The PDK used here is ASAP7 with modified .lib files: the timing, capacitance and power values were changed, while the .lef, .gds and wire RC files are unchanged. All results below are for the modified .lib, and differ from what the original PDK gives.

<file path="src/rtl/lcd_char_writer.sv">
`default_nettype none
// ============================================================================
//  Module   : lcd_char_writer
//  Purpose  : Runs the HD44780 init sequence after power-on, then rewrites a
//             four-character field at LINE_ADDR whenever the keypad display
//             buffer differs from what was last written to the glass.
//  Revision : 1.0  initial release
// ============================================================================
module lcd_char_writer #(
  parameter int         PWR_DLY   = 60000,
  parameter int         CMD_DLY   = 160,
  parameter int         CLR_DLY   = 6560,
  parameter int         E_HIGH    = 2,
  parameter logic [6:0] LINE_ADDR = 7'h00
) (
  input  logic       clk_4MHz,
  input  logic       rst_n,
  input  logic [7:0] display_value [0:3],
  output logic       lcd_rs,
  output logic       lcd_rw,
  output logic       lcd_e,
  output logic [7:0] lcd_data,
  output logic       init_done,
  output logic       busy
);

  // One shared delay counter, wide enough for the longest wait it must time.
  localparam int c_max_a   = (PWR_DLY > CLR_DLY) ? PWR_DLY : CLR_DLY;
  localparam int c_max_b   = (CMD_DLY > E_HIGH)  ? CMD_DLY : E_HIGH;
  localparam int c_max_dly = (c_max_a > c_max_b) ? c_max_a : c_max_b;
  localparam int c_cnt_w   = $clog2(c_max_dly + 1);

  localparam logic [c_cnt_w-1:0] c_one      = c_cnt_w'(1);
  localparam logic [c_cnt_w-1:0] c_pwr_last = c_cnt_w'(PWR_DLY - 1);
  localparam logic [c_cnt_w-1:0] c_cmd_last = c_cnt_w'(CMD_DLY - 1);
  localparam logic [c_cnt_w-1:0] c_clr_last = c_cnt_w'(CLR_DLY - 1);
  localparam logic [c_cnt_w-1:0] c_e_last   = c_cnt_w'(E_HIGH - 1);

  // Top-level sequencing states
  localparam logic [2:0] c_st_pwr_wait = 3'd0;
  localparam logic [2:0] c_st_init     = 3'd1;
  localparam logic [2:0] c_st_idle     = 3'd2;
  localparam logic [2:0] c_st_addr     = 3'd3;
  localparam logic [2:0] c_st_char     = 3'd4;

  // Bus-engine phases of a single byte transfer
  localparam logic [1:0] c_ph_setup  = 2'd0;
  localparam logic [1:0] c_ph_strobe = 2'd1;
  localparam logic [1:0] c_ph_hold   = 2'd2;
  localparam logic [1:0] c_ph_wait   = 2'd3;

  logic [2:0]         r_state;
  logic [1:0]         r_phase;
  logic [c_cnt_w-1:0] r_cnt;
  logic [1:0]         r_idx;
  logic               r_lcd_e;
  logic               r_lcd_rs;
  logic [7:0]         r_lcd_data;
  logic               r_init_done;
  logic               r_force;
  logic [7:0]         r_shadow [0:3];

  logic               w_mismatch;
  logic [c_cnt_w-1:0] w_wait_last;
  logic               w_done;
  logic [1:0]         w_idx_inc;
  logic               w_launch;
  logic               w_launch_rs;
  logic [7:0]         w_launch_byte;
  logic [2:0]         w_nstate;
  logic [1:0]         w_nidx;
  logic               w_capture;

  // Controller init commands: 8-bit/2-line, display on, clear, entry mode.
  function automatic logic [7:0] f_init_cmd(input logic [1:0] idx);
    case (idx)
      2'd0:    f_init_cmd = 8'h38;
      2'd1:    f_init_cmd = 8'h0C;
      2'd2:    f_init_cmd = 8'h01;
      default: f_init_cmd = 8'h06;
    endcase
  endfunction

  // Next-transfer selection: decides when a new byte is launched and which one.
  always_comb begin
    w_mismatch    = 1'b0;
    for (int i = 0; i < 4; i++) begin
      if (display_value[i] != r_shadow[i]) w_mismatch = 1'b1;
    end
    // Only the clear-display command needs the long wait.
    w_wait_last   = (!r_lcd_rs && (r_lcd_data == 8'h01)) ? c_clr_last : c_cmd_last;
    w_done        = (r_phase == c_ph_wait) && (r_cnt == w_wait_last);
    w_idx_inc     = r_idx + 2'd1;
    w_launch      = 1'b0;
    w_launch_rs   = 1'b0;
    w_launch_byte = 8'h00;
    w_nstate      = r_state;
    w_nidx        = r_idx;
    w_capture     = 1'b0;
    case (r_state)
      c_st_pwr_wait: begin
        if (r_cnt == c_pwr_last) begin
          w_launch      = 1'b1;
          w_launch_byte = f_init_cmd(2'd0);
          w_nstate      = c_st_init;
          w_nidx        = 2'd0;
        end
      end
      c_st_init: begin
        if (w_done) begin
          if (r_idx == 2'd3) begin
            w_nstate = c_st_idle;
          end else begin
            w_launch      = 1'b1;
            w_launch_byte = f_init_cmd(w_idx_inc);
            w_nidx        = w_idx_inc;
          end
        end
      end
      c_st_idle: begin
        if (w_mismatch || r_force) begin
          w_capture     = 1'b1;
          w_launch      = 1'b1;
          w_launch_byte = {1'b1, LINE_ADDR};
          w_nstate      = c_st_addr;
        end
      end
      c_st_addr: begin
        if (w_done) begin
          w_launch      = 1'b1;
          w_launch_rs   = 1'b1;
          w_launch_byte = r_shadow[0];
          w_nstate      = c_st_char;
          w_nidx        = 2'd0;
        end
      end
      c_st_char: begin
        if (w_done) begin
          if (r_idx == 2'd3) begin
            w_nstate = c_st_idle;
          end else begin
            w_launch      = 1'b1;
            w_launch_rs   = 1'b1;
            w_launch_byte = r_shadow[w_idx_inc];
            w_nidx        = w_idx_inc;
          end
        end
      end
      default: w_nstate = c_st_pwr_wait;
    endcase
  end

  // Sequencer, bus engine and shadow register; reset aborts any transfer at once.
  always_ff @(posedge clk_4MHz) begin
    if (!rst_n) begin
      r_state     <= c_st_pwr_wait;
      r_phase     <= c_ph_setup;
      r_cnt       <= '0;
      r_idx       <= 2'd0;
      r_lcd_e     <= 1'b0;
      r_lcd_rs    <= 1'b0;
      r_lcd_data  <= 8'h00;
      r_init_done <= 1'b0;
      r_force     <= 1'b1;
      for (int i = 0; i < 4; i++) r_shadow[i] <= 8'h20;
    end else begin
      r_state <= w_nstate;
      r_idx   <= w_nidx;
      if (w_nstate == c_st_idle) r_init_done <= 1'b1;
      if (w_capture) begin
        for (int i = 0; i < 4; i++) r_shadow[i] <= display_value[i];
        r_force <= 1'b0;
      end
      if (w_launch) begin
        // SETUP: present the byte with the strobe low.
        r_phase    <= c_ph_setup;
        r_cnt      <= '0;
        r_lcd_e    <= 1'b0;
        r_lcd_rs   <= w_launch_rs;
        r_lcd_data <= w_launch_byte;
      end else if (w_nstate != r_state) begin
        r_cnt <= '0;
      end else if (r_state == c_st_pwr_wait) begin
        r_cnt <= r_cnt + c_one;
      end else if (r_state != c_st_idle) begin
        case (r_phase)
          c_ph_setup: begin
            r_lcd_e <= 1'b1;
            r_phase <= c_ph_strobe;
            r_cnt   <= '0;
          end
          c_ph_strobe: begin
            if (r_cnt == c_e_last) begin
              r_lcd_e <= 1'b0;
              r_phase <= c_ph_hold;
              r_cnt   <= '0;
            end else begin
              r_cnt <= r_cnt + c_one;
            end
          end
          c_ph_hold: begin
            r_phase <= c_ph_wait;
            r_cnt   <= '0;
          end
          default: r_cnt <= r_cnt + c_one;
        endcase
      end
    end
  end

  assign lcd_rs    = r_lcd_rs;
  assign lcd_rw    = 1'b0;
  assign lcd_e     = r_lcd_e;
  assign lcd_data  = r_lcd_data;
  assign init_done = r_init_done;
  assign busy      = (r_state != c_st_idle);

endmodule
`default_nettype wire

</file>
<file path="config.mk">
export PLATFORM = asap7
export DESIGN_NAME = lcd_char_writer
export DESIGN_NICKNAME = d
export VERILOG_FILES = /design/src/rtl/lcd_char_writer.sv
export SDC_FILE = /design/constraint.sdc
export NUM_CORES = 1
export LEC_CHECK = 0
export BC_NLDM_LIB_FILES = /design/modified/asap7sc7p5t_AO_RVT_FF_nldm_211120.lib /design/modified/asap7sc7p5t_INVBUF_RVT_FF_nldm_220122.lib /design/modified/asap7sc7p5t_OA_RVT_FF_nldm_211120.lib /design/modified/asap7sc7p5t_SIMPLE_RVT_FF_nldm_211120.lib /design/modified/asap7sc7p5t_SEQ_RVT_FF_nldm_220123.lib
export CAP_MARGIN = 30
export CORE_MARGIN = 1.2
export CORE_UTILIZATION = 45
export CORNER = BC
export DETAILED_ROUTE_END_ITERATION = 12
export DONT_BUFFER_PORTS = 1
export PLACE_DENSITY_LB_ADDON = 0.2
export RECOVER_POWER = 50
export REMOVE_ABC_BUFFERS = 1
export SKIP_CTS_REPAIR_TIMING = 1
export SLEW_MARGIN = 20
export SYNTH_ARGS = -nofsm -noshare
export SYNTH_HDL_FRONTEND = slang
export SYNTH_SLANG_ARGS = --single-unit
</file>
<file path="constraint.sdc">
# times in ps, capacitances in fF
create_clock -name clk_4MHz -period 430 [get_ports clk_4MHz]
set_clock_uncertainty 10 [all_clocks]
set_input_delay 86 -clock clk_4MHz [delete_from_list [all_inputs] [get_ports clk_4MHz]]
set_output_delay 86 -clock clk_4MHz [all_outputs]
set_load 0.5 [all_outputs]
</file>
<file path="asap7_excerpts/config.mk">
# Some lines of asap7/config.mk
# A value set with ?= is a default, which the design's own settings replace.
export DONT_USE_CELLS          = *x1p*_ASAP7* *xp*_ASAP7*
export DONT_USE_CELLS          += SDF* ICG*
export IO_PLACER_H             ?= M4
export IO_PLACER_V             ?= M5
export MIN_ROUTING_LAYER       ?= M2
export MIN_CLK_ROUTING_LAYER   ?= M4
export MAX_ROUTING_LAYER       ?= M7
</file>
<file path="asap7_excerpts/tech.lef">
# Some lines of asap7/lef/asap7_tech_1x_201209.lef
LAYER M1
  TYPE ROUTING ;
  DIRECTION VERTICAL ;
  PITCH 0.036 ;
  WIDTH 0.018 ;
END M1
LAYER M2
  TYPE ROUTING ;
  DIRECTION HORIZONTAL ;
  WIDTH 0.018 ;
  PITCH 0.045 0.036 ;
END M2
LAYER M3
  TYPE ROUTING ;
  DIRECTION VERTICAL ;
  PITCH 0.036 ;
  WIDTH 0.018 ;
END M3
LAYER M4
  TYPE ROUTING ;
  DIRECTION HORIZONTAL ;
  PITCH 0.048 ;
  WIDTH 0.024 ;
END M4
LAYER M5
  TYPE ROUTING ;
  DIRECTION VERTICAL ;
  PITCH 0.048 ;
  WIDTH 0.024 ;
END M5
LAYER M6
  TYPE ROUTING ;
  DIRECTION HORIZONTAL ;
  PITCH 0.064 ;
  WIDTH 0.032 ;
END M6
LAYER M7
  TYPE ROUTING ;
  DIRECTION VERTICAL ;
  PITCH 0.064 ;
  WIDTH 0.032 ;
  TYPE ROUTING ;
  DIRECTION VERTICAL ;
END M7
# Some lines of asap7/lef/asap7sc7p5t_28_R_1x_220121a.lef
SITE asap7sc7p5t
  CLASS CORE ;
  SIZE 0.054 BY 0.270 ;
END asap7sc7p5t
</file>
<file path="asap7_excerpts/setRC.tcl">
# Some lines of asap7/setRC.tcl
# kohm/um and fF/um, for estimates until the routed wires are extracted.
set_layer_rc -layer M2 -resistance 4.62311E-02 -capacitance 1.84542E-01
set_layer_rc -layer M3 -resistance 3.63251E-02 -capacitance 1.53955E-01
set_layer_rc -layer M4 -resistance 2.03083E-02 -capacitance 1.89434E-01
set_layer_rc -layer M5 -resistance 1.93005E-02 -capacitance 1.71593E-01
set_layer_rc -layer M6 -resistance 1.18619E-02 -capacitance 1.76146E-01
set_layer_rc -layer M7 -resistance 1.25311E-02 -capacitance 1.47030E-01
set_wire_rc -signal -resistance 3.23151E-02 -capacitance 1.73323E-01
set_wire_rc -clock -resistance 5.13971E-02 -capacitance 1.44549E-01
</file>
<file path="asap7_excerpts/modified/cells.lib">
/* Modified .lib (not the original ASAP7 values) */
/* Excerpt of the modified library that the flow read. Cells: for some kinds of gate, the type with
   the most total area after synthesis of run 1. Some cells of the worst setup path after layout of
   run 1 are included. Delay tables are given for some arcs of that path, cut to the rows and
   columns near its slews and loads. Where several tables fit an arc's edges, the slowest sets its
   delay; tables that set no delay on this path are left out. Further tables are examples, with
   their first few index points only. Units and nominal conditions, the same in each file, are given
   once. Everything else is left out. */
/* /design/modified/asap7sc7p5t_AO_RVT_FF_nldm_211120.lib (modified) */
library (asap7sc7p5t_AO_RVT_FF_nldm_211120) {
  delay_model : table_lookup;
  capacitive_load_unit (1,ff);
  leakage_power_unit : "1pW";
  time_unit : "1ps";
  voltage_unit : "1V";
  input_threshold_pct_fall : 50;
  input_threshold_pct_rise : 50;
  nom_voltage : 0.77;
  output_threshold_pct_fall : 50;
  output_threshold_pct_rise : 50;
  slew_lower_threshold_pct_fall : 10;
  slew_lower_threshold_pct_rise : 10;
  slew_upper_threshold_pct_fall : 90;
  slew_upper_threshold_pct_rise : 90;
  lu_table_template (delay_template_7x7_x1) {
    variable_1 : input_net_transition;
    variable_2 : total_output_net_capacitance;
  }
  cell (AO32x1_ASAP7_75t_R) {
    area : 0.11664;
    leakage_power () {
      value : 59.166;
    }
    pin (Y) {
      direction : output;
      function : "(A1 * A2 * A3) + (B1 * B2)";
      max_capacitance : 46.08;
      timing () {
        related_pin : "A1";
        timing_sense : positive_unate;
        timing_type : combinational;
        cell_rise (delay_template_7x7_x1) {
          index_1 ("5, 10");
          index_2 ("0.72, 1.44");
          values ( \
            "17.1148, 19.8461", \
            "18.4967, 21.222" \
          );
        }
      }
    }
    pin (A1) {
      direction : input;
      capacitance : 0.544814;
      rise_capacitance : 0.540012;
      fall_capacitance : 0.544814;
    }
    pin (A2) {
      direction : input;
      capacitance : 0.460342;
      rise_capacitance : 0.460342;
      fall_capacitance : 0.45706;
    }
    pin (A3) {
      direction : input;
      capacitance : 0.507099;
      rise_capacitance : 0.507099;
      fall_capacitance : 0.503555;
    }
    pin (B1) {
      direction : input;
      capacitance : 0.476191;
      rise_capacitance : 0.475456;
      fall_capacitance : 0.476191;
    }
    pin (B2) {
      direction : input;
      capacitance : 0.434227;
      rise_capacitance : 0.434227;
      fall_capacitance : 0.429196;
    }
  }
}
/* /design/modified/asap7sc7p5t_INVBUF_RVT_FF_nldm_220122.lib (modified) */
library (asap7sc7p5t_INVBUF_RVT_FF_nldm_211120) {
  lu_table_template (delay_template_7x7_x1) {
    variable_1 : input_net_transition;
    variable_2 : total_output_net_capacitance;
  }
  cell (BUFx2_ASAP7_75t_R) {
    area : 0.0729;
    leakage_power () {
      value : 62.6246;
    }
    pin (Y) {
      direction : output;
      function : "A";
      max_capacitance : 92.16;
    }
    pin (A) {
      direction : input;
      capacitance : 0.663598;
      rise_capacitance : 0.663598;
      fall_capacitance : 0.663212;
    }
  }
  cell (BUFx3_ASAP7_75t_R) {
    area : 0.08748;
    pin (Y) {
      direction : output;
      function : "A";
      max_capacitance : 92.16;
      timing () {
        related_pin : "A";
        timing_sense : positive_unate;
        timing_type : combinational;
        cell_rise (delay_template_7x7_x1) {
          index_1 ("40, 80, 160");
          index_2 ("5.76, 11.52, 23.04");
          values ( \
            "32.2411, 39.4186, 53.1427", \
            "38.6843, 45.8892, 59.6957", \
            "46.9756, 54.1637, 67.8769" \
          );
        }
      }
    }
    pin (A) {
      direction : input;
      capacitance : 0.79754;
      rise_capacitance : 0.797371;
      fall_capacitance : 0.79754;
    }
  }
  cell (INVx1_ASAP7_75t_R) {
    area : 0.04374;
    leakage_power () {
      value : 23.8098;
    }
    pin (Y) {
      direction : output;
      function : "!A";
      max_capacitance : 46.08;
      timing () {
        related_pin : "A";
        timing_sense : negative_unate;
        timing_type : combinational;
        cell_rise (delay_template_7x7_x1) {
          index_1 ("5, 10, 20");
          index_2 ("0.72, 1.44");
          values ( \
            "7.05284, 9.73459", \
            "9.05991, 12.0182", \
            "11.9003, 15.8298" \
          );
        }
      }
    }
    pin (A) {
      direction : input;
      capacitance : 0.738413;
      rise_capacitance : 0.738372;
      fall_capacitance : 0.738413;
    }
  }
}
/* /design/modified/asap7sc7p5t_OA_RVT_FF_nldm_211120.lib (modified) */
library (asap7sc7p5t_OA_RVT_FF_nldm_211120) {
  lu_table_template (delay_template_7x7_x1) {
    variable_1 : input_net_transition;
    variable_2 : total_output_net_capacitance;
  }
  power_lut_template (power_template_7x7_x1) {
    variable_1 : input_transition_time;
    variable_2 : total_output_net_capacitance;
  }
  cell (OA211x2_ASAP7_75t_R) {
    area : 0.11664;
    leakage_power () {
      value : 70.3168;
    }
    pin (Y) {
      direction : output;
      function : "(A1 * B * C) + (A2 * B * C)";
      max_capacitance : 92.16;
      timing () {
        related_pin : "B";
        timing_sense : positive_unate;
        timing_type : combinational;
        when : "(A1 * A2 * C)";
        cell_fall (delay_template_7x7_x1) {
          index_1 ("20, 40, 80");
          index_2 ("1.44, 2.88");
          values ( \
            "39.3669, 43.1105", \
            "48.415, 52.1166", \
            "63.288, 67.2754" \
          );
        }
      }
      internal_power () {
        related_pin : "C";
        when : "(!A1 * A2 * B)";
        rise_power (power_template_7x7_x1) {
          index_1 ("5, 10, 20");
          index_2 ("1.44, 2.88, 5.76");
          values ( \
            "0.232196, 0.238266, 0.247609", \
            "0.230043, 0.235908, 0.245331", \
            "0.22737, 0.232325, 0.235214" \
          );
        }
      }
    }
    pin (A1) {
      direction : input;
      capacitance : 0.687281;
      rise_capacitance : 0.681532;
      fall_capacitance : 0.687281;
    }
    pin (A2) {
      direction : input;
      capacitance : 0.724432;
      rise_capacitance : 0.723985;
      fall_capacitance : 0.724432;
    }
    pin (B) {
      direction : input;
      capacitance : 0.555012;
      rise_capacitance : 0.555012;
      fall_capacitance : 0.54647;
    }
    pin (C) {
      direction : input;
      capacitance : 0.568021;
      rise_capacitance : 0.568021;
      fall_capacitance : 0.55771;
    }
  }
}
/* /design/modified/asap7sc7p5t_SIMPLE_RVT_FF_nldm_211120.lib (modified) */
library (asap7sc7p5t_SIMPLE_RVT_FF_nldm_250407) {
  lu_table_template (delay_template_7x7) {
    variable_1 : input_net_transition;
    variable_2 : total_output_net_capacitance;
  }
  power_lut_template (power_template_7x7) {
    variable_1 : input_transition_time;
    variable_2 : total_output_net_capacitance;
  }
  cell (AND3x1_ASAP7_75t_R) {
    area : 0.08748;
    cell_leakage_power : 45.1376;
    leakage_power () {
      value : 45.1376;
    }
    pin (Y) {
      direction : output;
      function : "(A * B * C)";
      max_capacitance : 46.08;
    }
    pin (A) {
      direction : input;
      capacitance : 0.836252;
      rise_capacitance : 0.8351;
      fall_capacitance : 0.836252;
    }
    pin (B) {
      direction : input;
      capacitance : 0.783932;
      rise_capacitance : 0.783932;
      fall_capacitance : 0.769633;
    }
    pin (C) {
      direction : input;
      capacitance : 0.826134;
      rise_capacitance : 0.826134;
      fall_capacitance : 0.810852;
    }
  }
  cell (AND5x1_ASAP7_75t_R) {
    area : 0.11664;
    pin (Y) {
      direction : output;
      function : "(A * B * C * D * E)";
      max_capacitance : 368.64;
      timing () {
        related_pin : "E";
        timing_sense : positive_unate;
        timing_type : combinational;
        cell_rise (delay_template_7x7) {
          index_1 ("10, 20");
          index_2 ("5.76, 11.52, 23.04");
          values ( \
            "47.8479, 65.1916, 98.415", \
            "48.9511, 66.2939, 99.523" \
          );
        }
      }
    }
    pin (A) {
      direction : input;
      capacitance : 0.7242;
      rise_capacitance : 0.72181;
      fall_capacitance : 0.7242;
    }
    pin (B) {
      direction : input;
      capacitance : 0.66693;
      rise_capacitance : 0.66693;
      fall_capacitance : 0.653962;
    }
    pin (C) {
      direction : input;
      capacitance : 0.665121;
      rise_capacitance : 0.665121;
      fall_capacitance : 0.650998;
    }
    pin (D) {
      direction : input;
      capacitance : 0.664709;
      rise_capacitance : 0.664709;
      fall_capacitance : 0.649811;
    }
    pin (E) {
      direction : input;
      capacitance : 0.717318;
      rise_capacitance : 0.717318;
      fall_capacitance : 0.701308;
    }
  }
  cell (NAND2x1_ASAP7_75t_R) {
    area : 0.08748;
    cell_leakage_power : 64.2601;
    leakage_power () {
      value : 64.2601;
    }
    pin (Y) {
      direction : output;
      function : "(!A) + (!B)";
      max_capacitance : 46.08;
      timing () {
        related_pin : "B";
        timing_sense : negative_unate;
        timing_type : combinational;
        cell_fall (delay_template_7x7) {
          index_1 ("40, 80, 160");
          index_2 ("0.72, 1.44");
          values ( \
            "11.8081, 16.084", \
            "13.745, 19.2691", \
            "14.7819, 22.2207" \
          );
        }
      }
      internal_power () {
        related_pin : "B";
        rise_power (power_template_7x7) {
          index_1 ("5, 10");
          index_2 ("0.72, 1.44, 2.88");
          values ( \
            "0.33928, 0.370942, 0.399913", \
            "0.309443, 0.336914, 0.368866" \
          );
        }
      }
    }
    pin (A) {
      direction : input;
      capacitance : 1.14372;
      rise_capacitance : 1.14372;
      fall_capacitance : 1.10803;
    }
    pin (B) {
      direction : input;
      capacitance : 1.14538;
      rise_capacitance : 1.14368;
      fall_capacitance : 1.14538;
    }
  }
  cell (NOR2x1_ASAP7_75t_R) {
    area : 0.08748;
    cell_leakage_power : 54.13;
    leakage_power () {
      value : 54.13;
    }
    pin (Y) {
      direction : output;
      function : "(!A * !B)";
      max_capacitance : 46.08;
      timing () {
        related_pin : "A";
        timing_sense : negative_unate;
        timing_type : combinational;
        cell_rise (delay_template_7x7) {
          index_1 ("5, 10");
          index_2 ("0.72, 1.44");
          values ( \
            "6.10934, 7.81028", \
            "7.20671, 8.96194" \
          );
        }
      }
    }
    pin (A) {
      direction : input;
      capacitance : 1.49253;
      rise_capacitance : 1.44227;
      fall_capacitance : 1.49253;
    }
    pin (B) {
      direction : input;
      capacitance : 1.51274;
      rise_capacitance : 1.51274;
      fall_capacitance : 1.51006;
    }
  }
  cell (OR2x2_ASAP7_75t_R) {
    area : 0.08748;
    pin (Y) {
      direction : output;
      function : "(A) + (B)";
      max_capacitance : 92.16;
      timing () {
        related_pin : "B";
        timing_sense : positive_unate;
        timing_type : combinational;
        cell_rise (delay_template_7x7) {
          index_1 ("40, 80");
          index_2 ("11.52, 23.04, 46.08");
          values ( \
            "39.419, 56.0474, 89.2542", \
            "45.1426, 61.8057, 94.9982" \
          );
        }
      }
    }
    pin (A) {
      direction : input;
      capacitance : 0.551154;
      rise_capacitance : 0.539051;
      fall_capacitance : 0.551154;
    }
    pin (B) {
      direction : input;
      capacitance : 0.54916;
      rise_capacitance : 0.54916;
      fall_capacitance : 0.548612;
    }
  }
  cell (OR3x1_ASAP7_75t_R) {
    area : 0.08748;
    cell_leakage_power : 49.5086;
    leakage_power () {
      value : 49.5086;
    }
    pin (Y) {
      direction : output;
      function : "(A) + (B) + (C)";
      max_capacitance : 46.08;
    }
    pin (A) {
      direction : input;
      capacitance : 0.627547;
      rise_capacitance : 0.627547;
      fall_capacitance : 0.626368;
    }
    pin (B) {
      direction : input;
      capacitance : 0.58866;
      rise_capacitance : 0.577402;
      fall_capacitance : 0.58866;
    }
    pin (C) {
      direction : input;
      capacitance : 0.620417;
      rise_capacitance : 0.607836;
      fall_capacitance : 0.620417;
    }
  }
  cell (TIELOx1_ASAP7_75t_R) {
    area : 0.04374;
    cell_leakage_power : 1.36621;
    leakage_power () {
      value : 1.36621;
    }
    pin (L) {
      direction : output;
      function : "0";
    }
  }
  cell (XOR2x1_ASAP7_75t_R) {
    area : 0.17496;
    cell_leakage_power : 182.081;
    leakage_power () {
      value : 182.081;
    }
    pin (Y) {
      direction : output;
      function : "(A * !B) + (!A * B)";
      max_capacitance : 46.08;
      timing () {
        related_pin : "B";
        timing_sense : positive_unate;
        timing_type : combinational;
        when : "!A";
        cell_rise (delay_template_7x7) {
          index_1 ("20, 40, 80");
          index_2 ("0.72, 1.44, 2.88");
          values ( \
            "21.8807, 24.5028, 29.4518", \
            "25.7012, 28.3028, 33.2178", \
            "30.3308, 32.9908, 37.9798" \
          );
        }
      }
    }
    pin (A) {
      direction : input;
      capacitance : 1.63243;
      rise_capacitance : 1.63243;
      fall_capacitance : 1.62019;
    }
    pin (B) {
      direction : input;
      capacitance : 1.62904;
      rise_capacitance : 1.62904;
      fall_capacitance : 1.5701;
    }
  }
}
/* /design/modified/asap7sc7p5t_SEQ_RVT_FF_nldm_220123.lib (modified) */
library (asap7sc7p5t_SEQ_RVT_FF_nldm_220123) {
  lu_table_template (delay_template_7x7) {
    variable_1 : input_net_transition;
    variable_2 : total_output_net_capacitance;
  }
  power_lut_template (passive_power_template_7x1) {
    variable_1 : input_transition_time;
  }
  cell (DFFHQNx1_ASAP7_75t_R) {
    area : 0.2916;
    leakage_power () {
      value : 146.177;
    }
    pin (QN) {
      direction : output;
      function : "IQN";
      max_capacitance : 46.08;
      timing () {
        related_pin : "CLK";
        timing_sense : non_unate;
        timing_type : rising_edge;
        cell_rise (delay_template_7x7) {
          index_1 ("20, 40, 80");
          index_2 ("2.88, 5.76, 11.52");
          values ( \
            "51.3378, 61.3677, 78.9204", \
            "55.4188, 65.4475, 82.9999", \
            "60.7261, 70.7563, 88.2976" \
          );
        }
      }
    }
    pin (CLK) {
      direction : input;
      capacitance : 0.579431;
      rise_capacitance : 0.574368;
      fall_capacitance : 0.579431;
      internal_power () {
        when : "(!D * !QN)";
        fall_power (passive_power_template_7x1) {
          index_1 ("5, 10, 20");
          values ( \
            "0.773734, 0.767489, 0.76193" \
          );
        }
      }
    }
    pin (D) {
      direction : input;
      capacitance : 0.689698;
      rise_capacitance : 0.689698;
      fall_capacitance : 0.687374;
    }
    ff (IQN,IQNN) {
      clocked_on : "CLK";
      next_state : "!D";
    }
  }
}
</file>
Results with the modified .lib:
Yosys cells after proc, flatten, opt, wreduce, memory -nomap -nowiden:

Memory sizes are Yosys's and may differ from the RTL's.
Index checks and enable logic that the tools add are counted.

* register bits after elaboration: 35
* bits in latches: 0
* memory bits (writable): 32
* ROM bits: 0
* input port bits: 34
* output and inout port bits: 13
* logic and storage cells: 112
* memories: 1

* add/sub/neg operators: 2
* multiply operators: 0
* div/mod/pow operators: 0
* magnitude comparators: 0
* equality and inequality tests: 26
* shift-type cells: 0
* mux-type cells: 49
* bitwise operators: 7
* reduce and logical (&&, ||, !) cells: 18

Memory list
* r_shadow: depth 4, width 8, rd ports 5, clocked after Yosys merged registers in 0, wr ports 4, line 61 `logic [7:0] r_shadow [0:3];`

Operators by type and width (count)
* 2-to-1 mux 8 bit: 8
* 2-to-1 mux 16 bit: 3
* one-hot mux 8 bit (5 select lines): 1
* inequality test 8 bit: 4
* one-hot mux 16 bit (2 select lines): 1
* 2-to-1 mux 6 bit: 3
* one-hot mux 6 bit (3 select lines): 1
* adder 16 x 1 -> 16 bit (second input constant): 1
* equality test 16 x 1 -> 1 bit (second input constant): 1
* equality test 16 x 13 -> 1 bit: 1
* equality test 16 bit (second input constant): 1
* 2-to-1 mux 1 bit: 15
* 2-to-1 mux 3 bit: 5
* AND reduction 5 bit: 3
* 2-to-1 mux 13 bit: 1
* one-hot mux 2 bit (3 select lines): 2
* one-hot mux 3 bit (4 select lines): 1
* 2-to-1 mux 2 bit: 5
* equality test 3 x 2 -> 1 bit (second input constant): 3
* equality test 2 bit (second input constant): 4
* equality test 8 x 1 -> 1 bit (second input constant): 1
* inequality test 2 bit (second input constant): 4
* nonzero test 3 bit: 2
* OR reduction 2 bit: 3
* other kinds (18): 28

Longest topological paths before layout:

Gate-level depths: netlist of run 1.
An unclocked memory read counts as a cell.

* depth in word-level cells: 13
* mapped depth: 9
* depth with buffers taken out: 7

Least setup slack after synthesis of run 1:

OpenSTA, ideal clock, no wires.

* kind: input -> register
* start point: in display_value[5] (netlist bit)
* end point: reg r_cnt[14]
* library setup time: 16.8 ps
* arrival: 310.2 ps
* required time: 403.2 ps
* slack: 92.9 ps
* cell stages on the path: 8
* path buffers: 1
* cells stage by stage: XOR2x1 AND4x1 AND5x1 AND5x2 OR2x6 AND4x2 BUFx6f OA21x2

* longest elaborated chain between the ends: 7
* elaborated cells on any way between the ends: 9
* those cells by class: 2 x eq/ne; 5 x mux; 2 x reduce/logical

Ends and longest elaborated chain
* start, declared: line 18 `input logic [7:0] display_value [0:3],`
* inequality test 8 bit (*): line 88 `if (display_value[i] != r_shadow[i]) w_mismatch = 1'b1;`
* 2-to-1 mux 1 bit (*): line 88
* logical OR 1 bit (*): line 121 `if (w_mismatch || r_force) begin`
* 2-to-1 mux 3 bit: line 121
* one-hot mux 3 bit (4 select lines): line 100 `case (r_state)`
* inequality test 3 bit: line 181 `end else if (w_nstate != r_state) begin`
* OR reduction 3 bit (no source line) (*)
* end signal, assigned: line 184 `r_cnt <= r_cnt + c_one;`
* end signal, assigned: line 198 `r_cnt <= r_cnt + c_one;`
* end signal, assigned: line 205 `default: r_cnt <= r_cnt + c_one;`
* end, declared: line 54 `logic [c_cnt_w-1:0] r_cnt;`

Mark *: on every way between the ends. The rest lies on a longest branch, timed or not.
A chain may end at the register's enable or synchronous reset.

The excerpt's cells in the synthesized netlist of run 1:

Cells by type
* DFFHQNx1: count 67, area of all instances 19.537 sq um
* OA211x2: count 36, area of all instances 4.199 sq um
* NAND2x1: count 40, area of all instances 3.499 sq um
* AND3x1: count 26, area of all instances 2.274 sq um
* OR3x1: count 26, area of all instances 2.274 sq um
* NOR2x1: count 24, area of all instances 2.100 sq um
* XOR2x1: count 12, area of all instances 2.100 sq um
* INVx1: count 47, area of all instances 2.056 sq um
* BUFx2: count 24, area of all instances 1.750 sq um
* AO32x1: count 13, area of all instances 1.516 sq um
* AND5x1: count 9, area of all instances 1.050 sq um
* OR2x2: count 7, area of all instances 0.612 sq um
* BUFx3: count 3, area of all instances 0.262 sq um
* TIELOx1: count 1, area of all instances 0.044 sq um
* types not in the excerpt (27): count 137, area of all instances 16.373 sq um
* total: count 472, area of all instances 59.647 sq um

Slew, load and delay along the final worst setup path of run 1:

With extracted wires. A load is pins plus wire; the timer also models wire resistance, so a delay can differ from the table's value at that load.

* kind: register -> register
* clock arrival at the launching flip-flop: 67.6 ps

Arc by arc
* DFFHQNx1: arc CLK to QN, edge in and out rise to rise, wire delay to the input 0.0 ps, slew at the input 24.6 ps, load capacitance 4.41 fF, cell delay 57.4 ps, output arrival 125.0 ps
* XOR2x1: arc B to Y, edge in and out rise to rise, wire delay to the input 0.2 ps, slew at the input 39.2 ps, load capacitance 1.12 fF, cell delay 27.0 ps, output arrival 152.2 ps
* AND4x1: arc B to Y, edge in and out rise to rise, wire delay to the input 0.1 ps, slew at the input 21.1 ps, load capacitance 0.91 fF, cell delay 26.3 ps, output arrival 178.6 ps
* AND5x1: arc E to Y, edge in and out rise to rise, wire delay to the input 0.1 ps, slew at the input 12.5 ps, load capacitance 1.78 fF, cell delay 36.1 ps, output arrival 214.8 ps
* AND5x1: arc A to Y, edge in and out rise to rise, wire delay to the input 0.4 ps, slew at the input 19.9 ps, load capacitance 7.67 fF, cell delay 51.6 ps, output arrival 266.8 ps
* OR2x2: arc B to Y, edge in and out rise to rise, wire delay to the input 0.9 ps, slew at the input 58.8 ps, load capacitance 27.88 fF, cell delay 62.8 ps, output arrival 330.4 ps
* BUFx3: arc A to Y, edge in and out rise to rise, wire delay to the input 7.2 ps, slew at the input 102.8 ps, load capacitance 21.51 fF, cell delay 57.4 ps, output arrival 394.9 ps
* NAND2x1: arc B to Y, edge in and out rise to fall, wire delay to the input 6.7 ps, slew at the input 70.6 ps, load capacitance 0.81 fF, cell delay 13.9 ps, output arrival 415.5 ps
* OA211x2: arc B to Y, edge in and out fall to fall, wire delay to the input 0.1 ps, slew at the input 21.3 ps, load capacitance 0.84 fF, cell delay 38.4 ps, output arrival 454.0 ps

* arrival: 454.1 ps
* required time: 486.4 ps
* slack: 32.3 ps

Results with the modified .lib:
==> results of run 1 <==
[worst max path at each step]
stage | startpoint | endpoint | slack (ps) | depth (start not counted)
after floorplan | display_value[5] | r_cnt[15] | 59 | 7
after global placement | display_value[11] | r_shadow[3][6] | 57 | 8
after detailed placement | display_value[11] | r_shadow[1][6] | 50 | 8
after CTS | r_state[1] | busy | 59 | 4
after global routing | r_shadow[2][3] | r_shadow[1][6] | 23 | 8
final | r_shadow[3][1] | r_shadow[1][6] | 32 | 8
[placed cells by master (no fill, tap or decap), types with 7 or more instances in the layout]
cell / n
DFFHQNx1: 67
OA211x2: 36
BUFx4: 9
XOR2x1: 12
AND5x1: 10
AND3x1: 26
OR3x1: 26
XOR2x2: 13
AND4x1: 11
NAND2x1: 40
AND2x2: 15
OA21x2: 35
AO32x1: 13
NOR2x1: 24
OR2x2: 8
AO221x1: 7
AO21x1: 15
INVx1: 48
[area by class of cell]
class                   instances  area share, %
clock buffers                  11           2.27
clock inverters                 5          0.668
inverters                      48           3.43
multi-input cells             324           56.8
flip-flops and latches         67           32.0
well taps                      84           4.01
tie cells                       1         0.0715
repair buffers                  6          0.835
[stage by stage]
step	util, %	std cells	hold WS [ps]
3_3_place_gp	45.9	530	31.1
3_5_place_dp	45.9	530	31.8
5_1_grt	47.1	546	8.20
6_report	47.1	546	9.50
2_1_floorplan	-	440	29.9
4_1_cts	47.3	546	3.11
[cell families (layout without fill, tap and decap cells)]
logic type / after synthesis / in the layout / synth area share (%)
AND/OR/NAND/NOR: 172 / 172 / 27.1
XOR/XNOR: 26 / 26 / 7.28
AO/OA/AOI/OAI: 126 / 126 / 24.2
buffers and inverters: 80 / 70 / 8.53
other: 1 / 1 / 0.0733
flip-flops: 67 / 67 / 32.8
[registers in the layout, indices dropped and copies added (netlist names)]
signal,flops
r_cnt,16
r_force,1
lcd_rs,1
r_shadow,32
r_state,3
lcd_e,1
init_done,1
lcd_data,8
r_idx,2
r_phase,2
[critical path, cell delays in order, from the launching register on]
cell	delay [ps]
DFFHQNx1	57
XOR2x1	27
AND4x1	26
AND5x1	36
AND5x1	52
OR2x2	63
BUFx3	57
NAND2x1	14
OA211x2	38
[power by group through the flow]
| stage | logic [uW] | registers (uW) | clock network [uW] |
|---|---|---|---|
| floorplan | 15.8 | 259 | 0 |
| global placement | 17.1 | 260 | 0 |
| detailed placement | 17.1 | 260 | 0 |
| CTS | 17.2 | 249 | 219 |
| global route | 17.6 | 249 | 228 |
| finish | 17.0 | 249 | 218 |
[layer usage]
| layer | global-route usage, % | share of wire (%) |
|---|---|---|
| M4 | 2.49 | 8.8 |
| M7 | 0 | 0 |
| M3 | 16.5 | 47 |
| M2 | 18.6 | 39 |
| M5 | 4.02 | 5.4 |
| M6 | 0 | 0 |
==> metrics, run 1 <==
post-route ant nets=0; RR Startpoint=r_shadow[3][1]; WHS Endpoint=lcd_data[4]; register-to-register setup slack=32 ps; worst-skew pair later-pin latency=69 ps; worst setup margin=approximately 32 ps; initial core utilization=45.9%; PortBufs=0; status=complete, no violations; M4 wire length=between 100 and 150 um; M3 routed WL=630 um; Placement Cell Area=59.6 um2; Routed WL per cell=2.46 um; Max-slew headroom=60.7%; Fin. Hold Viols=0; Period minus WS final=398 ps; final period utilization=92.5%; register area share after synthesis=32.8%; syn_area_per_cell=0.126 um2; Die Wd=approximately 14 um; Reg power frac=51.5%; Layout area overhead=2.52%; Slew Viols, Final=0; worst-path maximum fanout=28; Leak=0.0341 uW; Clk pwr share=45.0%; power consumption=about 480 uW; r2r endpoint=r_shadow[1][6]; CTS tree=done; vias in the first global route=3899; CP arrival=between 400 and 500 ps; fmax=2510 MHz; CP Class=flip-flop to flip-flop; Min-Delay Path Class=primary input to flip-flop; synthesis-stage register bit count=67; cell-internal power=373 uW; Crit path required time=approximately 490 ps; Comb pwr share=3.5%; CTS sink cnt=67; layout cell share with drive strength beyond 1=29.2%; max-cap check violation count=0; CTS clk-pin slew, worst paths=25 ps; Yosys cell types=41; setup TNS=0 ps; die area=approximately 190 um2; post-DR vias/cell=just under 8; synth warn=1; top-count cell post-synth=DFFHQNx1; PwrDens=7920 mW/mm2; Synth top cells by count=67 x DFFHQNx1, 47 x INVx1, 40 x NAND2x1; Synth area leader=DFFHQNx1; Worst Setup Start Kind=flip-flop; switch share=23.0%; First DRT Iteration DRCs=119; largest net degree at the start of global routing=45; CTS root buf=BUFx4; DP Wirelength=958 um; drt first pass iters=4; routability cong.=0.573; Final Cell Area=61.1 um2; Synth Flop Type=DFFHQNx1; global-route wire length before repair=2050 um; Cells after Synth=472; crit end category=flip-flop; unrepaired setup endpoints after global routing=no; FF-to-FF path depth=8; hold depth=1; Worst-Margin Slew=126 ps; n_diodes=0; Die Y-Extent=about 14 um; VDD IR max=0.00240 V; top cells by area, synth=DFFHQNx1 33%, OA211x2 7.0%, OA21x2 6.0%; NetSw=about 110 uW; num rows=42; Synth async-reset ratio=0%; DRT Wirelength=between 1000 and 1500 um; flip-flop and latch area=19.5 um2; Multi-input gate area=34.7 um2; TritonCTS Buffers=9; synthesized area=59.6 um2; # fillers=693; Setup violations, final=0; DRC viols=0; M2 Routed Length=between 500 and 600 um; Place WS=50.3 ps; layout net count=491; post-synth top area share=32.8%; grt total ovfl=0; Worst Hold Launch=rst_n; Max Buffers Root-to-Sink=2; Core Footprint=about 130 um2; # IOs=between 40 and 50; depth of the CTS H-tree=3; total global-route track usage=8.50%; Vias=approximately 4.3k
Power figures use the tool's default switching activity.
==> inputs of run 2 (changes only) <==
--- a/config.mk
+++ b/config.mk
@@ -7,6 +7,7 @@
 export LEC_CHECK = 0
 export BC_NLDM_LIB_FILES = /design/modified/asap7sc7p5t_AO_RVT_FF_nldm_211120.lib /design/modified/asap7sc7p5t_INVBUF_RVT_FF_nldm_220122.lib /design/modified/asap7sc7p5t_OA_RVT_FF_nldm_211120.lib /design/modified/asap7sc7p5t_SIMPLE_RVT_FF_nldm_211120.lib /design/modified/asap7sc7p5t_SEQ_RVT_FF_nldm_220123.lib
 export CAP_MARGIN = 30
+export CORE_ASPECT_RATIO = 1.2
 export CORE_MARGIN = 1.2
 export CORE_UTILIZATION = 45
 export CORNER = BC
Results with the modified .lib:
==> run 2 against run 1 <==
  * First-iteration DRC count up 68%
  * Critical path depth down 1
  * Non-clock buffer count up 1
  * Clock power up 30%
  * Setup slack better by 3.8 ps
  * Flip-flop and latch count unchanged
  * Utilization up 0.83 points
  * Routed wire length down 0.89%
  * Sequential power about the same
  * Power up 14%
  * Critical path type unchanged
  * Critical endpoint is now r_cnt[15]
  * Largest power group is now the clock network
==> metrics, run 2 (same netlist as run 1, synthesis figures left out) <==
family with the most delay on the worst path=simple AND/OR/NAND/NOR gates; DRT Wirelength=1330 um (-0.89%); Core Footprint=129 um2 (-0.29%); Worst Setup Start Kind=flip-flop; Setup violations, final=0 (unchanged); PwrDens=8870 mW/mm2 (+12%); Period minus WS final=394 ps (-3.76 ps); cell-internal power=445 uW (+19%); layout cell share with drive strength beyond 1=29.4% (+0.22 points); RR Startpoint=r_shadow[3][2]; CTS sink cnt=67 (unchanged); PortBufs=0 (unchanged); drt first pass iters=4 (unchanged); CTS clk-pin slew, worst paths=27 ps (+3 ps); Multi-input gate area=34.7 um2 (unchanged); DP Wirelength=972 um (+1.4%); setup TNS=0 ps (unchanged); n_diodes=0 (unchanged); layout net count=492 (+0.20%); r2r endpoint=r_cnt[15]; largest net degree at the start of global routing=45 (unchanged); Clk pwr share=51.6% (+6.6 points); crit-path most repeated cell=AND5x1; CTS root buf=BUFx4; most frequent cells in the layout=67 x DFFHQNx1, 47 x INVx1, 40 x NAND2x1, 36 x OA211x2, 35 x OA21x2; Routed WL per cell=2.40 um (-2.3%); CP Class=flip-flop to flip-flop; WHS Endpoint=r_force; worst-path maximum fanout=32 (+14%); worst setup margin=36.1 ps (+3.76 ps); Largest Register=r_shadow; Placed Cells=539 (+1.7%); Worst Hold Launch=rst_n; total global-route track usage=8.34% (-0.15 points); post-DR vias/cell=7.84 (-0.48%); Crit path required time=478 ps (-8 ps); CP max stage cell=AND4x2; CTS tree=done; Place WS=56.9 ps (+6.60 ps); unrepaired setup endpoints after global routing=no; depth of the CTS H-tree=3 (unchanged); max-cap check violation count=0 (unchanged); register-to-register setup slack=36 ps (+4 ps); hold depth=1 (unchanged); TritonCTS Buffers=9 (unchanged); status=complete, no violations; switch share=19.2% (-3.8 points); Layout area overhead=4.01%; num rows=46 (+9.5%); Leak=0.0346 uW (+1.6%); DRC viols=0 (unchanged); First DRT Iteration DRCs=200 (+68%); worst-skew pair later-pin latency=68 ps (about the same); Min-Delay Path Class=primary input to flip-flop; die area=194 um2 (+0.12%); commonest non-fill, non-tap cell in the layout=DFFHQNx1; Worst-Margin Slew=125 ps (-0.455 ps); Die Y-Extent=15.0 um (+7.9%); FF-to-FF path depth=7 (-1); crit-path cells=XOR2x1 -> AND4x1 -> AND5x1 -> AND5x1 -> OR2x2 -> AND4x2 -> AND3x4; max reg flops=32 (unchanged); CP arrival=442 ps (-12 ps); flip-flop and latch area=19.5 um2 (unchanged); Max-slew headroom=60.8% (+0.14 points); CP max stage delay=70 ps (+7 ps); vias in the first global route=4013 (+2.9%); final period utilization=91.6% (-0.87 points); NetSw=106 uW (-5.2%); routability cong.=0.564 (-1.5%); # IOs=47 (unchanged); Die Wd=12.9 um (-7.2%); fmax=2540 MHz (+0.95%); Fin. Hold Viols=0 (unchanged); global-route wire length before repair=2080 um (+1.2%); initial core utilization=46.1% (+0.13 points); # fillers=671 (-3.2%); Max Buffers Root-to-Sink=2 (unchanged); Reg power frac=45.3% (-6.2 points); Worst Path Buf+Inv=0 (-1); VDD IR max=0.00555 V (+130%); Comb pwr share=3.1% (-0.4 points); post-route ant nets=0 (unchanged); Cell Count, Final, Fillers Out=554 (+1.5%); grt total ovfl=0 (unchanged); Vias=4345 (+0.98%); crit end category=flip-flop; Slew Viols, Final=0 (unchanged)
## run 2: cell types whose count changed in the layout (fill, tap and decap cells not counted), sizes merged
cell  previous run  this run
INV             53        48
BUF             17        22
## run 2: power groups by stage
stage	clock, uW	combinational [uW]	sequential (uW)
final	284	16.9	249
after detailed placement	0	17.0	260
after floorplan	0	15.8	259
after global placement	0	17.0	260
after CTS	285	17.0	249
after global routing	291	17.5	249
## run 2: metal layers
layer	vias up	wire [um]	global-route usage, %
M1	1638	-	-
M2	2408	499	17.9
M3	248	656	17.0
M4	51	102	2.57
M5	0	74	3.19
M6	0	0	0
M7	-	0	0
## run 2: how the worst max path moves through the flow
stage,slack [ps],to,from,depth (start not counted)
CTS,46,busy,r_state[1],4
detailed placement,57,lcd_data[0],display_value[31],8
global route,25,lcd_data[0],r_shadow[3][5],8
floorplan,59,r_cnt[15],display_value[5],7
finish,36,r_cnt[15],r_shadow[3][2],7
global placement,58,lcd_data[0],display_value[31],8
## run 2: area by class of cell
class	instances	share of cell area [%]
tie	1	0.0705
sequential	67	31.5
multi-input combinational	324	56.0
clock buffer	15	3.81
tap	92	4.32
inverter	48	3.41
timing repair buffer	7	0.940
## run 2: through the flow
stage	util [%]	instance area, um2	hold slack (ps)	total power, uW
after floorplan	-	56.7	29.9	275
after global placement	46.3	60.0	31.3	276
after detailed placement	46.3	60.0	31.6	277
after CTS	48.2	62.3	4.41	551
after global routing	47.9	62.0	2.49	558
final	47.9	62.0	5.46	550
==> inputs of run 3 (changes only) <==
==> constraint.sdc (replaced) <==
# times in ps, capacitances in fF
create_clock -name clk_4MHz -period 480 [get_ports clk_4MHz]
set_clock_uncertainty 10 [all_clocks]
set_input_delay 96 -clock clk_4MHz [delete_from_list [all_inputs] [get_ports clk_4MHz]]
set_output_delay 96 -clock clk_4MHz [all_outputs]
set_load 0.5 [all_outputs]
Results with the modified .lib:
==> run 3 against run 2 <==
  * Non-clock buffer count down 4
  * Cell count fell by 0.72%
  * Combinational power fell by 10%
  * Critical path type unchanged
  * Hold slack improved by 14 ps
  * First-iteration DRC count shrank 60%
  * Sequential power down 10%
  * Largest power group is now sequential cells
  * Clock power down 33%
==> metrics, run 3 (same netlist as run 1, synthesis figures left out) <==
status=complete, no violations; Max-slew headroom=55.0% (-5.8 points); max-cap check violation count=0 (unchanged); WHS Endpoint=r_force; initial core utilization=46.1% (unchanged); Placement Cell Area=59.7 um2 (-0.49%); NetSw=87.6 uW (-17%); Multi-input gate area=34.7 um2 (unchanged); commonest non-fill, non-tap cell in the layout=DFFHQNx1; PwrDens=7020 mW/mm2 (-21%); Worst Hold Launch=rst_n; Worst-Margin Slew=144 ps (+18.6 ps); global-route wire length before repair=2030 um (-2.2%); Post-Route Utilization=47.2% (-0.77 points); layout net count=488 (-0.81%); Worst Setup Start Kind=flip-flop; CP arrival=480 ps (+38 ps); Min-Delay Path Class=primary input to flip-flop; register-to-register setup slack=55 ps (+19 ps); Die Y-Extent=15.0 um (unchanged); vias in the first global route=3857 (-3.9%); hold_ws=19.9 ps (+14.4 ps); die area=194 um2 (unchanged); worst-path maximum fanout=26 (-19%); Leak=0.0338 uW (-2.5%); Setup violations, final=0 (unchanged); VDD IR max=0.00319 V (-42%); layout cell share with drive strength beyond 1=28.6% (-0.83 points); Routed WL per cell=2.40 um (-0.18%); Final Cell Area=61.0 um2 (-1.6%); # fillers=680 (+1.3%); Crit path required time=535 ps (+57 ps); CTS root buf=BUFx4; # IOs=47 (unchanged); setup TNS=0 ps (unchanged); Fin. Hold Viols=0 (unchanged); hold depth=1 (unchanged); max reg flops=32 (unchanged); RR Startpoint=r_shadow[3][5]; final period utilization=88.5% (-3.1 points); FF-to-FF path depth=8 (+1); flip-flop and latch area=19.5 um2 (unchanged); unrepaired setup endpoints after global routing=no; most frequent cells in the layout=67 x DFFHQNx1, 48 x INVx1, 40 x NAND2x1, 36 x OA211x2, 35 x OA21x2; num rows=46 (unchanged); drt first pass iters=4 (unchanged); crit end category=flip-flop; Reg power frac=52.1% (+6.8 points); Clk pwr share=44.4% (-7.2 points); worst-skew pair later-pin latency=66 ps (-2 ps); Die Wd=12.9 um (unchanged); total global-route track usage=8.28% (-0.063 points); First DRT Iteration DRCs=81 (-60%); Cell Count, Final, Fillers Out=550 (-0.72%); post-DR vias/cell=7.66 (-2.4%); DP Wirelength=966 um (-0.63%); routability cong.=0.549 (-2.7%); DRC viols=0 (unchanged); switch share=20.4% (+1.2 points); CP Class=flip-flop to flip-flop; DRT Wirelength=1320 um (-0.90%); CTS clk-pin slew, worst paths=23 ps (-5 ps); Slew Viols, Final=0 (unchanged); Max Buffers Root-to-Sink=2 (unchanged); Vias=4211 (-3.1%); grt total ovfl=0 (unchanged); cell-internal power=341 uW (-23%); CTS sink cnt=67 (unchanged); CTS tree=done; fmax=2350 MHz (-7.3%); PortBufs=0 (unchanged); post-route ant nets=0 (unchanged); largest net degree at the start of global routing=45 (unchanged); Core Footprint=129 um2 (unchanged); Layout area overhead=2.35%; TritonCTS Buffers=9 (unchanged); depth of the CTS H-tree=3 (unchanged); Placed Cells=535 (-0.74%); r2r endpoint=r_shadow[1][6]; Largest Register=r_shadow; n_diodes=0 (unchanged); Period minus WS final=425 ps (+30.8 ps); Comb pwr share=3.5% (+0.4 points)
run 3: cell count changes in the layout (fill, tap and decap cells not counted):
cell	before	now
INVx1	47	48
BUFx8	1	2
INVx3	0	1
BUFx16f	3	0
BUFx3	5	2
INVx2	1	0
run 3: power groups by stage:
stage	registers, uW	logic, uW	clock network [uW]
2_1_floorplan	232	14.2	0
3_3_place_gp	233	15.3	0
3_5_place_dp	233	15.2	0
4_1_cts	223	15.3	192
5_1_grt	223	15.8	198
6_report	223	15.2	190
run 3: worst max-delay path by stage:
| stage | startpoint | endpoint | cells past startpoint |
|---|---|---|---|
| after global routing | r_shadow[3][5] | r_shadow[1][6] | 8 |
| after CTS | r_state[1] | busy | 4 |
| after floorplan | display_value[5] | r_cnt[15] | 7 |
| final | r_shadow[3][5] | r_shadow[1][6] | 8 |
| after global placement | display_value[5] | r_shadow[1][6] | 8 |
| after detailed placement | display_value[31] | r_shadow[3][1] | 8 |
run 3: stage by stage:
| stage | setup WS [ps] | total power (uW) |
|---|---|---|
| after floorplan | 99.5 | 247 |
| after global placement | 78.1 | 248 |
| after detailed placement | 74.2 | 248 |
| after CTS | 102 | 430 |
| after global routing | 48.9 | 437 |
| final | 55.2 | 429 |
run 3: layer usage:
layer | vias to the layer above | GRT usage, % | wire length [um]
M7 | - | 0 | 0
M6 | 0 | 0 | 0
M5 | 0 | 3.22 | 58
M4 | 44 | 2.37 | 103
M3 | 239 | 17.1 | 667
M2 | 2297 | 17.5 | 491
M1 | 1631 | - | -
run 3: area by class of cell:
type	instances	area share [%]
Multi-Input combinational cell	324	56.9
Sequential cell	67	32.0
Tap cell	92	4.39
Inverter	48	3.44
Clock buffer	14	2.70
Timing Repair Buffer	3	0.406
Clock inverter	1	0.119
Tie cell	1	0.0717
run 3: critical path, cell delays in order, from the launching register on:
cell	delay [ps]
DFFHQNx1	59
XOR2x1	26
AND4x1	26
AND5x1	32
AND5x1	75
OR2x2	66
BUFx3	59
NAND2x1	13
OA211x2	38
